==> src/rtl/fetch_if.sv <==
// Instruction-memory handshake between the fetch stage and instruction memory.
interface fetch_if;
  logic        ihit;
  logic [31:0] imemload_in;
  logic        imemREN;
  logic [31:0] imemaddr;

  // fetch stage issues the request, memory answers
  modport master (input ihit, imemload_in, output imemREN, imemaddr);
  modport slave  (output ihit, imemload_in, input imemREN, imemaddr);
endinterface

==> src/rtl/fetch_stage.sv <==
// MIPS instruction-fetch stage: PC register, imem request, redirect/stall/halt
// handling and the registered IF/ID fields handed to decode.
// Prediction is always not-taken (npc = pc + 4).
module fetch_stage #(
  parameter logic [31:0] PC_INIT = 32'h0000_0000
) (
  input  logic        CLK,
  input  logic        nRST,
  fetch_if.master     imem,
  input  logic        stall,
  input  logic        redirect,
  input  logic [31:0] redirect_pc,
  input  logic        halt_in,
  output logic [31:0] ifid_imemload,
  output logic [31:0] ifid_pc,
  output logic [31:0] ifid_pc4,
  output logic [31:0] ifid_npc,
  output logic        ifid_valid,
  output logic [31:0] fetch_cnt
);

  typedef enum logic {RUN, HALTED} state_t;

  typedef struct packed {
    logic [31:0] imemload;
    logic [31:0] pc;
    logic [31:0] pc4;
    logic [31:0] npc;
    logic        valid;
  } ifid_t;

  // all-zero entry: imemload 0 is sll $0,$0,0, i.e. a nop
  localparam ifid_t BUBBLE = '0;

  state_t      state, state_n;
  logic [31:0] pc, pc_n, pc4;
  logic [31:0] cnt, cnt_n;
  ifid_t       ifid, ifid_n;

  assign pc4           = pc + 32'd4;  // wraps naturally at 2^32
  assign imem.imemaddr = pc;
  assign imem.imemREN  = (state == RUN);

  assign ifid_imemload = ifid.imemload;
  assign ifid_pc       = ifid.pc;
  assign ifid_pc4      = ifid.pc4;
  assign ifid_npc      = ifid.npc;
  assign ifid_valid    = ifid.valid;
  assign fetch_cnt     = cnt;

  // State, PC, IF/ID and delivery counter registers
  always_ff @(posedge CLK or negedge nRST) begin
    if (!nRST) begin
      state <= RUN;
      pc    <= PC_INIT;
      ifid  <= BUBBLE;
      cnt   <= '0;
    end else begin
      state <= state_n;
      pc    <= pc_n;
      ifid  <= ifid_n;
      cnt   <= cnt_n;
    end
  end

  // Next-state: halt > redirect > stall > ihit > bubble; HALTED freezes everything
  always_comb begin
    state_n = state;
    pc_n    = pc;
    ifid_n  = ifid;
    cnt_n   = cnt;
    case (state)
      RUN: begin
        if (halt_in) begin
          state_n = HALTED;
          ifid_n  = BUBBLE;
        end else if (redirect) begin
          // flush wins over stall; the in-flight fetch is dropped
          pc_n   = {redirect_pc[31:2], 2'b00};
          ifid_n = BUBBLE;
        end else if (stall) begin
          // hold everything; an ihit now is dropped and this pc is refetched
          pc_n   = pc;
        end else if (imem.ihit) begin
          pc_n   = pc4;
          ifid_n = '{imemload: imem.imemload_in, pc: pc, pc4: pc4, npc: pc4, valid: 1'b1};
          cnt_n  = cnt + 32'd1;
        end else begin
          ifid_n = BUBBLE;
        end
      end
      HALTED: begin
        state_n = HALTED;
      end
      default: state_n = RUN;
    endcase
  end

endmodule

==> src/flat_wrapper.sv <==
// flat-port wrapper written by rule: the top's interface ports become plain ports
module fetch_stage_flat 
#(
  parameter logic [31:0] PC_INIT = 32'h0000_0000
)
  (CLK, nRST, stall, redirect, redirect_pc, halt_in, ifid_imemload, ifid_pc, ifid_pc4, ifid_npc, ifid_valid, fetch_cnt, imem_ihit, imem_imemload_in, imem_imemREN, imem_imemaddr);
  fetch_if imem_i ();
  input  logic CLK;
  input  logic nRST;
  input  logic stall;
  input  logic redirect;
  input  logic [31:0] redirect_pc;
  input  logic halt_in;
  output logic [31:0] ifid_imemload;
  output logic [31:0] ifid_pc;
  output logic [31:0] ifid_pc4;
  output logic [31:0] ifid_npc;
  output logic ifid_valid;
  output logic [31:0] fetch_cnt;
  input wire logic [$bits(imem_i.ihit)-1:0] imem_ihit;
  input wire logic [$bits(imem_i.imemload_in)-1:0] imem_imemload_in;
  output wire logic [$bits(imem_i.imemREN)-1:0] imem_imemREN;
  output wire logic [$bits(imem_i.imemaddr)-1:0] imem_imemaddr;
  assign imem_i.ihit = imem_ihit;
  assign imem_i.imemload_in = imem_imemload_in;
  assign imem_imemREN = imem_i.imemREN;
  assign imem_imemaddr = imem_i.imemaddr;
  fetch_stage #(.PC_INIT(PC_INIT)) u_core (.CLK(CLK), .nRST(nRST), .imem(imem_i), .stall(stall), .redirect(redirect), .redirect_pc(redirect_pc), .halt_in(halt_in), .ifid_imemload(ifid_imemload), .ifid_pc(ifid_pc), .ifid_pc4(ifid_pc4), .ifid_npc(ifid_npc), .ifid_valid(ifid_valid), .fetch_cnt(fetch_cnt));
endmodule
==> config.mk <==
export PLATFORM = asap7
export DESIGN_NAME = fetch_stage_flat
export DESIGN_NICKNAME = d
export VERILOG_FILES = /design/src/rtl/fetch_if.sv /design/src/rtl/fetch_stage.sv /design/src/flat_wrapper.sv
export SDC_FILE = /design/constraint.sdc
export NUM_CORES = 1
export LEC_CHECK = 0
export BUFFER_PORTS_ARGS = -buffer_cell BUFx2_ASAP7_75t_R
export CAP_MARGIN = 20
export CORE_MARGIN = 1.5
export CORE_UTILIZATION = 30
export CORNER = TC
export CTS_CLUSTER_DIAMETER = 20
export DETAILED_ROUTE_END_ITERATION = 7
export GPL_TIMING_DRIVEN = 0
export PLACE_DENSITY = 0.61
export REMOVE_ABC_BUFFERS = 1
export SETUP_SLACK_MARGIN = 10.0
export SKIP_LAST_GASP = 1
export SLEW_MARGIN = 20
export SYNTH_ARGS = -nofsm -noshare
export SYNTH_HDL_FRONTEND = slang
export SYNTH_SLANG_ARGS = --single-unit
==> constraint.sdc <==
# times in ps, capacitances in fF
create_clock -name CLK -period 410 [get_ports CLK]
set_input_delay 82 -clock CLK [delete_from_list [all_inputs] [get_ports CLK]]
set_output_delay 82 -clock CLK [all_outputs]
set_load 2 [all_outputs]
* Yosys cells after proc, flatten, opt, wreduce, memory -nomap -nowiden
Index checks and enable logic that the tools add are counted.
Word-level totals: flip-flop bits (word level) 194, word-level logic and storage cells 29, bits of input ports 70, output and inout bits 194
Operators by class: reductions and logical operators 4, eq/ne operators 2, muxes and demuxes 9, add/sub/neg operators 2, bitwise gates (word level) 4
Operator list (number):
- $mux W129 | 4
- $mux W32 | 3
- $add A32 B1 Y32 const B | 1
- $add A32 B3 Y32 const B | 1
- $reduce_and A5 Y1 | 1
- $not A1 Y1 | 4
- $reduce_and A4 Y1 | 1
- $ne A3 B1 Y1 const B | 1
- $ne A2 B1 Y1 const B | 1
- $pmux W1 S2 | 1
- $reduce_and A2 Y1 | 1
- $reduce_bool A2 Y1 | 1
- $mux W1 | 1

* Longest topological paths before layout
Gate-level depths: netlist (run 1).
depth in word-level cells 5, gate-level depth with buffers 9, gate-level depth less buffers 5

* Least setup slack after synthesis (run 1)
No wires, ideal clock.
path kind input to register, from input redirect, to register u_core.cnt[22] (netlist: u_core.fetch_cnt[22]), buffers on the path 2, setup slack 80.2 ps, cell stages on the path 6, library setup time 18.9 ps, data required time 391.1 ps, data arrival time 310.9 ps, cell sequence BUFx2 > OR5x1 > BUFx2 > OR5x1 > OR3x1 > XNOR2x2
On the way: word-level cells in the longest chain between the ends 2
RTL lines:
- from (decl) | line flat_wrapper.sv:11 | input logic redirect;
- $not A1 Y1 (no line)
- $reduce_and A5 Y1 (no line)
- to (signal assigned) | line fetch_stage.sv:62 | cnt <= cnt_n;
- to (decl) | line fetch_stage.sv:37 | logic [31:0] cnt, cnt_n;
No other way between the ends. A chain may end at the register's enable or synchronous reset.

* Worst setup path in the final report (run 1)
from register u_core.pc[2] (netlist: u_core.imem.imemaddr[2]), to register u_core.pc[30] (netlist: u_core.imem.imemaddr[30])
On the way: word-level cells in the longest chain between the ends 4
RTL lines:
- from (decl) | line fetch_stage.sv:36 | logic [31:0] pc, pc_n, pc4;
- from (signal assigned) | line fetch_stage.sv:60 | pc <= pc_n;
- $add A32 B3 Y32 | line fetch_stage.sv:40 | assign pc4 = pc + 32'd4;
- $mux W32 | line fetch_stage.sv:84 | end else if (imem.ihit) begin
- $mux W32 | line fetch_stage.sv:81 | end else if (stall) begin
- $mux W32 | line fetch_stage.sv:77 | end else if (redirect) begin
No other way between the ends. The select of a mux whose other input is x is not followed.

==> out/results.tsv, run 1 <==
metric	value	unit
syn2layout_area_growth	28.0	%
vdd_drop_max	2350	uV
switchingPower	211	uW
dr_total_vias	9070	
synth.cells.most_frequent	INVx1, DFFASRHQNx1, AO32x1	
ys_dominant_reg_cell	DFFASRHQNx1	
nets	1225	
synth.avg_cell_area	0.146	um^2
place_ws	-85.5	ps
power_density	4840	mW/mm^2
p_comb_share	8.1	%
m4WireLength	392	um
insertion_delay	87	ps
post_drt_wl_per_cell	2.42	um
tritoncts	built	
worstMarginPinSlew	170	ps
maxCapViolCount	0	
ys_seq_area_share	51.6	%
finalHoldViolCount	0	
final_max_slew_viol_count	0	
io_pins	264	
internal_power	500	uW
drive_above_1_share	33.9	%
setup_ws	25.6	ps
num-fill-cells	1834	
grt_max_degree	58	
worst_setup_path_start_kind	register	
netlist_instances	785	
grt_use_total	7.45	%
start_util	30.7	%
rsz0062_at_grt	yes	
clock-root-buffer	BUFx4	
route.detailed.drc	0	
cts_buffer_depth	2	
cts_buffers	17	
grt_overflow	0	
diodes	0	
synth_cell_types	39	
pwr-share-seq	37.8	%
end_kind	register	
yosysMostFrequentCell	INVx1	
die_area	509	um^2
place_hpwl	2.36	mm
yosys.area.top_type	DFFASRHQNx1	
status	finished clean	
avgViaCountPerCell	6.94	
setup_tns	0	ps
finalWirelength	3.17	mm
num_rows	71	
fp.dieH	22.6	um
clk_pin_slew	17	ps
synth_warnings	1	
pwr-share-clk	54.2	%
slew_headroom	46.9	%
grt_pass1_wl	4.78	mm
synthArstFlopShare	100	%
netlist_area	115	um^2
wl_m3	1.41	mm
fmax	2.60	GHz
place_congestion	0.548	
synth_largest_type_area_fraction	51.6	%
setup_viol_count_final	0	
period_needed	384	ps
m2Wirelength	1.20	mm
crit_type	reg -> reg	
port_buffers	253	
swShare	29.7	%
crit_required	487	ps
htreeDepth	4	
p_leak	0.121	uW
first_pass_iters	4	
clock_skew	6.10	ps
period_share	93.8	%
hp-class	in -> async	
critPathMaxFanout	15	
synth_area_leaders	DFFASRHQNx1, AO32x1, INVx1, BUFx2, XNOR2x2	
cts_sinks	156	
ant_nets	0	
worstPathArrival	462	ps
die_x	22.6	um
grt_pass1_vias	8312	
core-area	374	um^2
ys_seq_elements	156	
dr.first_iter.drc_count	276	
## worst max-delay path, cell delays in order, from the launching register on
cell and delay (ps):
DFFASRHQNx1 86, OR4x1 70, OR4x2 78, OR3x1 53, OR4x1 41, OA211x2 36
## power groups by stage
stage	logic, uW	clock network, uW	registers, uW
3_3_place_gp	52.2	0	276
5_1_grt	61.4	409	268
3_5_place_dp	57.0	0	275
6_report	57.3	385	268
2_1_floorplan	25.3	0	275
4_1_cts	57.3	393	268
## layout by cell type, fill, tap and decap left out, types with 3 or more instances in the layout
cell / instances
BUFx3: 5
AOI21x1: 4
INVx1: 167
BUFx8: 3
NOR2x1: 11
AND2x2: 16
OA21x2: 13
NOR3x1: 4
OR4x1: 25
BUFx2: 254
AND5x1: 3
BUFx6f: 11
INVx3: 4
BUFx10: 17
TIELOx1: 8
OR3x1: 31
AO22x1: 9
OAI21x1: 11
DFFASRHQNx1: 156
TIEHIx1: 156
NAND2x1: 19
AO32x1: 87
XNOR2x2: 32
AND3x1: 12
OR2x2: 16
OA211x2: 5
AO221x1: 3
OR5x1: 15
BUFx16f: 4
OAI22x1: 6
AO21x1: 33
## cell families (layout without fill, tap and decap cells)
| logic type | count (synthesis) | count (layout) | synth area share [%] |
|---|---|---|---|
| AOI/OAI and AO/OA | 180 | 180 | 18.1 |
| xor gates and xnor gates | 35 | 35 | 4.92 |
| buffers and inverters | 255 | 472 | 12.3 |
| DFF | 156 | 156 | 51.6 |
| other | 2 | 164 | 0.0763 |
| and+or+nand+nor | 157 | 157 | 13.1 |
## state kept, by name (all words and copies together) (netlist names)
signal and cells:
u_core.state 1, u_core.ifid_pc4 30, u_core.ifid_pc 30, u_core.fetch_cnt 32, u_core.ifid_imemload 32, u_core.ifid_valid 1
u_core.imem.imemaddr 30
## worst paths after layout
check                                        start                  endpoint  slack (ps)  depth (start not counted)
setup reg to reg           u_core.imem.imemaddr[2]  u_core.imem.imemaddr[30]          26                          5
hold reg to reg                  u_core.ifid_pc[2]         u_core.ifid_pc[2]          57                          1
max in group asynchronous                     nRST         u_core.ifid_valid         242                          4
setup / recovery           u_core.imem.imemaddr[2]  u_core.imem.imemaddr[30]          26                          5
hold / removal                                nRST      u_core.fetch_cnt[23]          10                          2
min in group CLK                   redirect_pc[19]  u_core.imem.imemaddr[19]          16                          3
## repair_timing
action	CTS	global route
setup buffers	0	5
gates resized for setup	2	2
hold buffers	1	0
pin swaps	0	1
endpoints found under the setup margin	17	10
hold endpoints to repair	16	0
## cell type report
| type | instances | area (um^2) | area share (%) |
|---|---|---|---|
| well taps | 142 | 4.14 | 2.82 |
| multi-input cells | 372 | 41.3 | 28.2 |
| clock inverters | 6 | 0.467 | 0.318 |
| repair buffers | 276 | 22.9 | 15.6 |
| clock buffers | 22 | 4.17 | 2.84 |
| flip-flops and latches | 156 | 59.1 | 40.3 |
| inverters | 168 | 7.42 | 5.06 |
| tie cells | 164 | 7.17 | 4.89 |
## stage by stage
step	power, uW	hold WS (ps)	utilization (%)	instances	area (um^2)
CTS	719	10.2	39.1	1301	146
detailed placement	332	57.4	37.9	1272	142
floorplan	300	55.1	-	860	115
global route	738	3.17	39.3	1306	147
global placement	328	57.0	36.8	1255	138
finish	711	9.92	39.3	1306	147
## routing by layer
| metal | global-route usage [%] | vias to the layer above | part of all wire (%) |
|---|---|---|---|
| M5 | 2.93 | 0 | 5.2 |
| M4 | 3.78 | 149 | 12 |
| M3 | 13.7 | 622 | 44 |
| M7 | 0 | - | 0 |
| M6 | 0 | 0 | 0 |
| M1 | - | 3227 | - |
| M2 | 16.4 | 5072 | 38 |
No activity file was read; power rests on OpenSTA's default activity.
==> inputs of run 2 (changes only) <==
CELL_PAD_IN_SITES_DETAIL_PLACEMENT = 1   (was unset)
CELL_PAD_IN_SITES_GLOBAL_PLACEMENT = 2   (was unset)
CORE_ASPECT_RATIO = 1.75   (was unset)
PLACE_DENSITY = 0.82   (was 0.61)
==> run 2 against run 1 <==
Utilization is 0.60 points higher. Final area grew 2.7%. Die area is 0.92% higher. Final cell count is 3.8% higher. Largest cell class unchanged. Largest power group unchanged.
==> out/results.tsv, run 2 (synthesis gave the netlist of run 1 again) <==
metric	value	unit
p_leak	0.125	uW
htreeDepth	4	
num_rows	95	
die_x	17.8	um
final_common_cell	BUFx2	
tritoncts	built	
critPathMaxFanout	34	
grt_use_total	7.82	%
die_area	513	um^2
avgViaCountPerCell	6.62	
grt_pass1_vias	8590	
maxCapViolCount	0	
r2r_start	u_core.state	
period_needed	383	ps
cts_sinks	156	
hp-class	in -> async	
cts_buffer_depth	2	
crit_type	in -> reg	
final_max_slew_viol_count	0	
fmax	2.61	GHz
place_ws	-56.8	ps
clock_skew	6.59	ps
start_util	30.3	%
end_kind	register	
place_hpwl	2.58	mm
worstPathArrival	436	ps
insertion_delay	80	ps
grt_overflow	0	
syn2layout_area_growth	31.5	%
worstMarginPinSlew	171	ps
mostFrequentLayoutCells	BUFx2, INVx1, DFFASRHQNx1, TIEHIx1, AO32x1	
drive_above_1_share	34.2	%
setup_ws	27.4	ps
place_congestion	0.537	
cts_buffers	17	
period_share	93.3	%
nets	1225	
fp.dieH	28.9	um
crit_path_start	redirect	
vdd_drop_max	3030	uV
io_pins	264	
grt_max_degree	59	
status	finished clean	
finalWirelength	3.36	mm
ant_nets	0	
crit_required	464	ps
core-area	378	um^2
post_drt_wl_per_cell	2.47	um
power_density	5750	mW/mm^2
worst_setup_path_start_kind	primary input	
route.detailed.drc	0	
finalHoldViolCount	0	
clock-root-buffer	BUFx8	
dr_total_vias	8981	
setup_viol_count_final	0	
diodes	0	
first_pass_iters	4	
grt_pass1_wl	5.06	mm
slew_headroom	46.7	%
clk_pin_slew	13	ps
dr.first_iter.drc_count	145	
reg2reg_slack	35	ps
p_total	867	uW
rsz0062_at_grt	no	
finish.utilization	39.9	%
port_buffers	253	
setup_tns	0	ps
[run 2: area by class of cell]
cell class              instances  area (um^2)
fillers                      2298          227
flip-flops and latches        156         59.1
multi-input cells             372         41.4
repair buffers                276         23.0
inverters                     168         7.38
tie cells                     164         7.17
clock buffers                  26         6.81
well taps                     190         5.54
clock inverters                 4        0.321
[run 2: per-layer routing]
| metal | track usage [%] | part of all wire [%] | vias up | wire, um |
|---|---|---|---|---|
| M1 | - | - | 3229 | - |
| M4 | 4.04 | 11 | 109 | 380 |
| M6 | 0 | 0 | 0 | 0 |
| M2 | 16.5 | 37 | 5107 | 1250 |
| M3 | 15.5 | 48 | 536 | 1600 |
| M5 | 2.31 | 3.5 | 0 | 118 |
| M7 | 0 | 0 | - | 0 |
[run 2: power by group]
group | total (uW) | internal, uW | switching (uW)
combinational | 58.5 | 21.5 | 36.9
sequential | 270 | 267 | 2.54
clock | 539 | 348 | 191
[run 2: per-stage QoR]
stage,instance area [um^2],hold WS [ps],instances
3_3_place_gp,139,57.1,1303
4_1_cts,150,3.19,1351
3_5_place_dp,143,57.3,1321
5_1_grt,151,16.8,1356
6_report,151,12.8,1356
2_1_floorplan,115,55.1,860
[run 2: repair_timing]
item                                    4_1_cts  5_1_grt
hold buffers                                  0        1
pin swaps                                     0        1
endpoints found under the setup margin       18       10
hold endpoints to repair                      0        3
resized for setup                             1        2
setup buffers                                 0        4
[run 2: worst max-delay path: stages]
cell	delay, ps
BUFx2	62
OR5x2	105
OR5x1	82
OR5x1	56
XNOR2x2	30
[run 2: final timing paths]
kind | end | cells after the start
worst min-delay path | u_core.ifid_imemload[16] | 2
worst max-delay path | u_core.fetch_cnt[15] | 5
max in group asynchronous | u_core.ifid_pc4[26] | 3
min in group CLK | u_core.imem.imemaddr[19] | 3
worst min register to register | u_core.ifid_pc[2] | 1
worst max register to register | u_core.fetch_cnt[15] | 5
==> inputs of run 3 (changes only) <==
GPL_TIMING_DRIVEN = unset   (was 0)
==> run 3 against run 2 <==
Clock power down 1%. Final cell count up 0.22%. Wire length decreased by 0.42%. First-iteration DRC count grew 27%. Hold slack better by 9.4 ps. Sequential cell count unchanged. Global-route usage barely moved. Sequential share of layout area grew 0.57 points. Clock skew is 4.1 ps higher. Die area is the same. Count of clock-buffer cells in the layout down 3. Non-clock buffer count grew 1. Critical endpoint is now u_core.imem.imemaddr[30]. Largest power group unchanged.
==> out/results.tsv, run 3 (synthesis gave the netlist of run 1 again) <==
metric	value	unit
status	finished clean	
finalHoldViolCount	0	
p_comb_share	6.5	%
final_common_cell	BUFx2	
grt_pass1_wl	5.05	mm
swShare	28.0	%
cts_buffer_depth	2	
power_density	5760	mW/mm^2
grt_use_total	7.83	%
period_share	87.4	%
mostFrequentLayoutCells	BUFx2, INVx1, DFFASRHQNx1, TIEHIx1, AO32x1	
insertion_delay	84	ps
htreeDepth	4	
syn2layout_area_growth	29.6	%
reg2reg_slack	52	ps
dr_total_vias	8954	
ctsHoldBuffers	0	
finalWirelength	3.34	mm
clock_skew	10.7	ps
path_common_cell	OR4x1	
die_x	17.8	um
worst-path-buf-inv	1	
diodes	0	
port_buffers	253	
crit_chain	OR4x1, OR4x1, BUFx3, OR3x1, OR4x1, OA211x2	
cts_sinks	156	
postCtsSetupRepairBufs	0	
crit_type	reg -> reg	
final_max_slew_viol_count	0	
crit_path_start	u_core.imem.imemaddr[7]	
fp.dieH	28.9	um
pwr-share-clk	62.0	%
place_congestion	0.545	
die_area	513	um^2
hp-class	in -> reg	
route.detailed.drc	0	
path_delay_family	simple AND/OR/NAND/NOR gates	
clk_pin_slew	14	ps
r2r_start	u_core.imem.imemaddr[7]	
core-area	378	um^2
worstMarginPinSlew	234	ps
num_rows	95	
fin_cells	1359	
nets	1226	
crit_required	479	ps
grt_overflow	0	
slew_headroom	26.9	%
internal_power	616	uW
critPathMaxFanout	18	
worstHoldStart	imem_imemload_in[15]	
dp.cells	1327	
end_kind	register	
design_area	149	um^2
p_leak	0.119	uW
vdd_drop_max	2900	uV
grt_pass1_vias	8460	
avgViaCountPerCell	6.59	
p_total	856	uW
dr.first_iter.drc_count	184	
placed_area	142	um^2
clock-root-buffer	BUFx8	
setup_viol_count_final	0	
tritoncts	built	
worstPathArrival	427	ps
finish.utilization	39.3	%
first_pass_iters	4	
post_drt_wl_per_cell	2.46	um
place_hpwl	2.51	mm
ant_nets	0	
start_util	30.3	%
io_pins	264	
pwr-share-seq	31.5	%
max_stage_delay	80	ps
cts_resized	0	
period_needed	358	ps
rsz0062_at_grt	no	
grt_max_degree	108	
worst_setup_path_start_kind	register	
fmax	2.79	GHz
cts_buffers	17	
drive_above_1_share	34.1	%
worst_path_max_delay_cell	DFFASRHQNx1	
maxCapViolCount	0	
switchingPower	239	uW
run 3: cell types whose count changed in the layout (fill, tap and decap cells not counted), moves of 2 or more:
cell	previous run	this run
BUFx16f	20	16
BUFx24	2	0
BUFx3	3	16
BUFx6f	12	8
BUFx8	8	4
INVx3	3	7
run 3: layout make-up:
cell class	count	area, um^2
inverter	168	7.38
fill	2320	230
timing repair buffer	277	21.0
clock buffer	23	6.31
clock inverter	9	0.700
multi-input combinational	372	41.3
sequential	156	59.1
tie	164	7.17
tap	190	5.54
run 3: power by group through the flow:
stage | registers (uW) | logic (uW) | clock network, uW
floorplan | 275 | 25.3 | 0
global placement | 275 | 55.3 | 0
detailed placement | 275 | 55.6 | 0
CTS | 270 | 55.8 | 541
global route | 269 | 59.9 | 555
finish | 270 | 55.7 | 531
run 3: metrics by stage:
stage                     setup slack [ps]  setup TNS (ps)  hold WS, ps
after floorplan                       -165           -4932         55.1
after global placement                54.1               0         57.0
after detailed placement              52.7               0         57.6
after CTS                             53.4               0         18.5
after global routing                  40.5               0         18.0
final                                 51.6               0         22.2
run 3: routing by layer:
layer,wire length (um),part of all wire [%],global-route usage (%),vias to the layer above
M1,-,-,-,3233
M2,1250,37,16.5,5084
M3,1580,47,15.4,528
M4,391,12,4.34,109
M5,116,3.5,2.30,0
M6,0,0,0,0
M7,0,0,0,-
run 3: worst reg2reg max path, stage delays in order (launching register included):
cell,delay [ps]
DFFASRHQNx1,80
OR4x1,56
OR4x1,42
BUFx3,35
OR3x1,55
OR4x1,41
OA211x2,36
run 3: path summary, 6_finish.rpt:
kind	end	depth (start not counted)
worst max-delay path	u_core.imem.imemaddr[30]	6
worst min-delay path	u_core.ifid_imemload[15]	2
worst max register to register	u_core.imem.imemaddr[30]	6
worst min register to register	u_core.ifid_pc4[13]	1
max in group asynchronous	u_core.ifid_imemload[27]	2
min in group asynchronous	u_core.ifid_pc4[6]	1
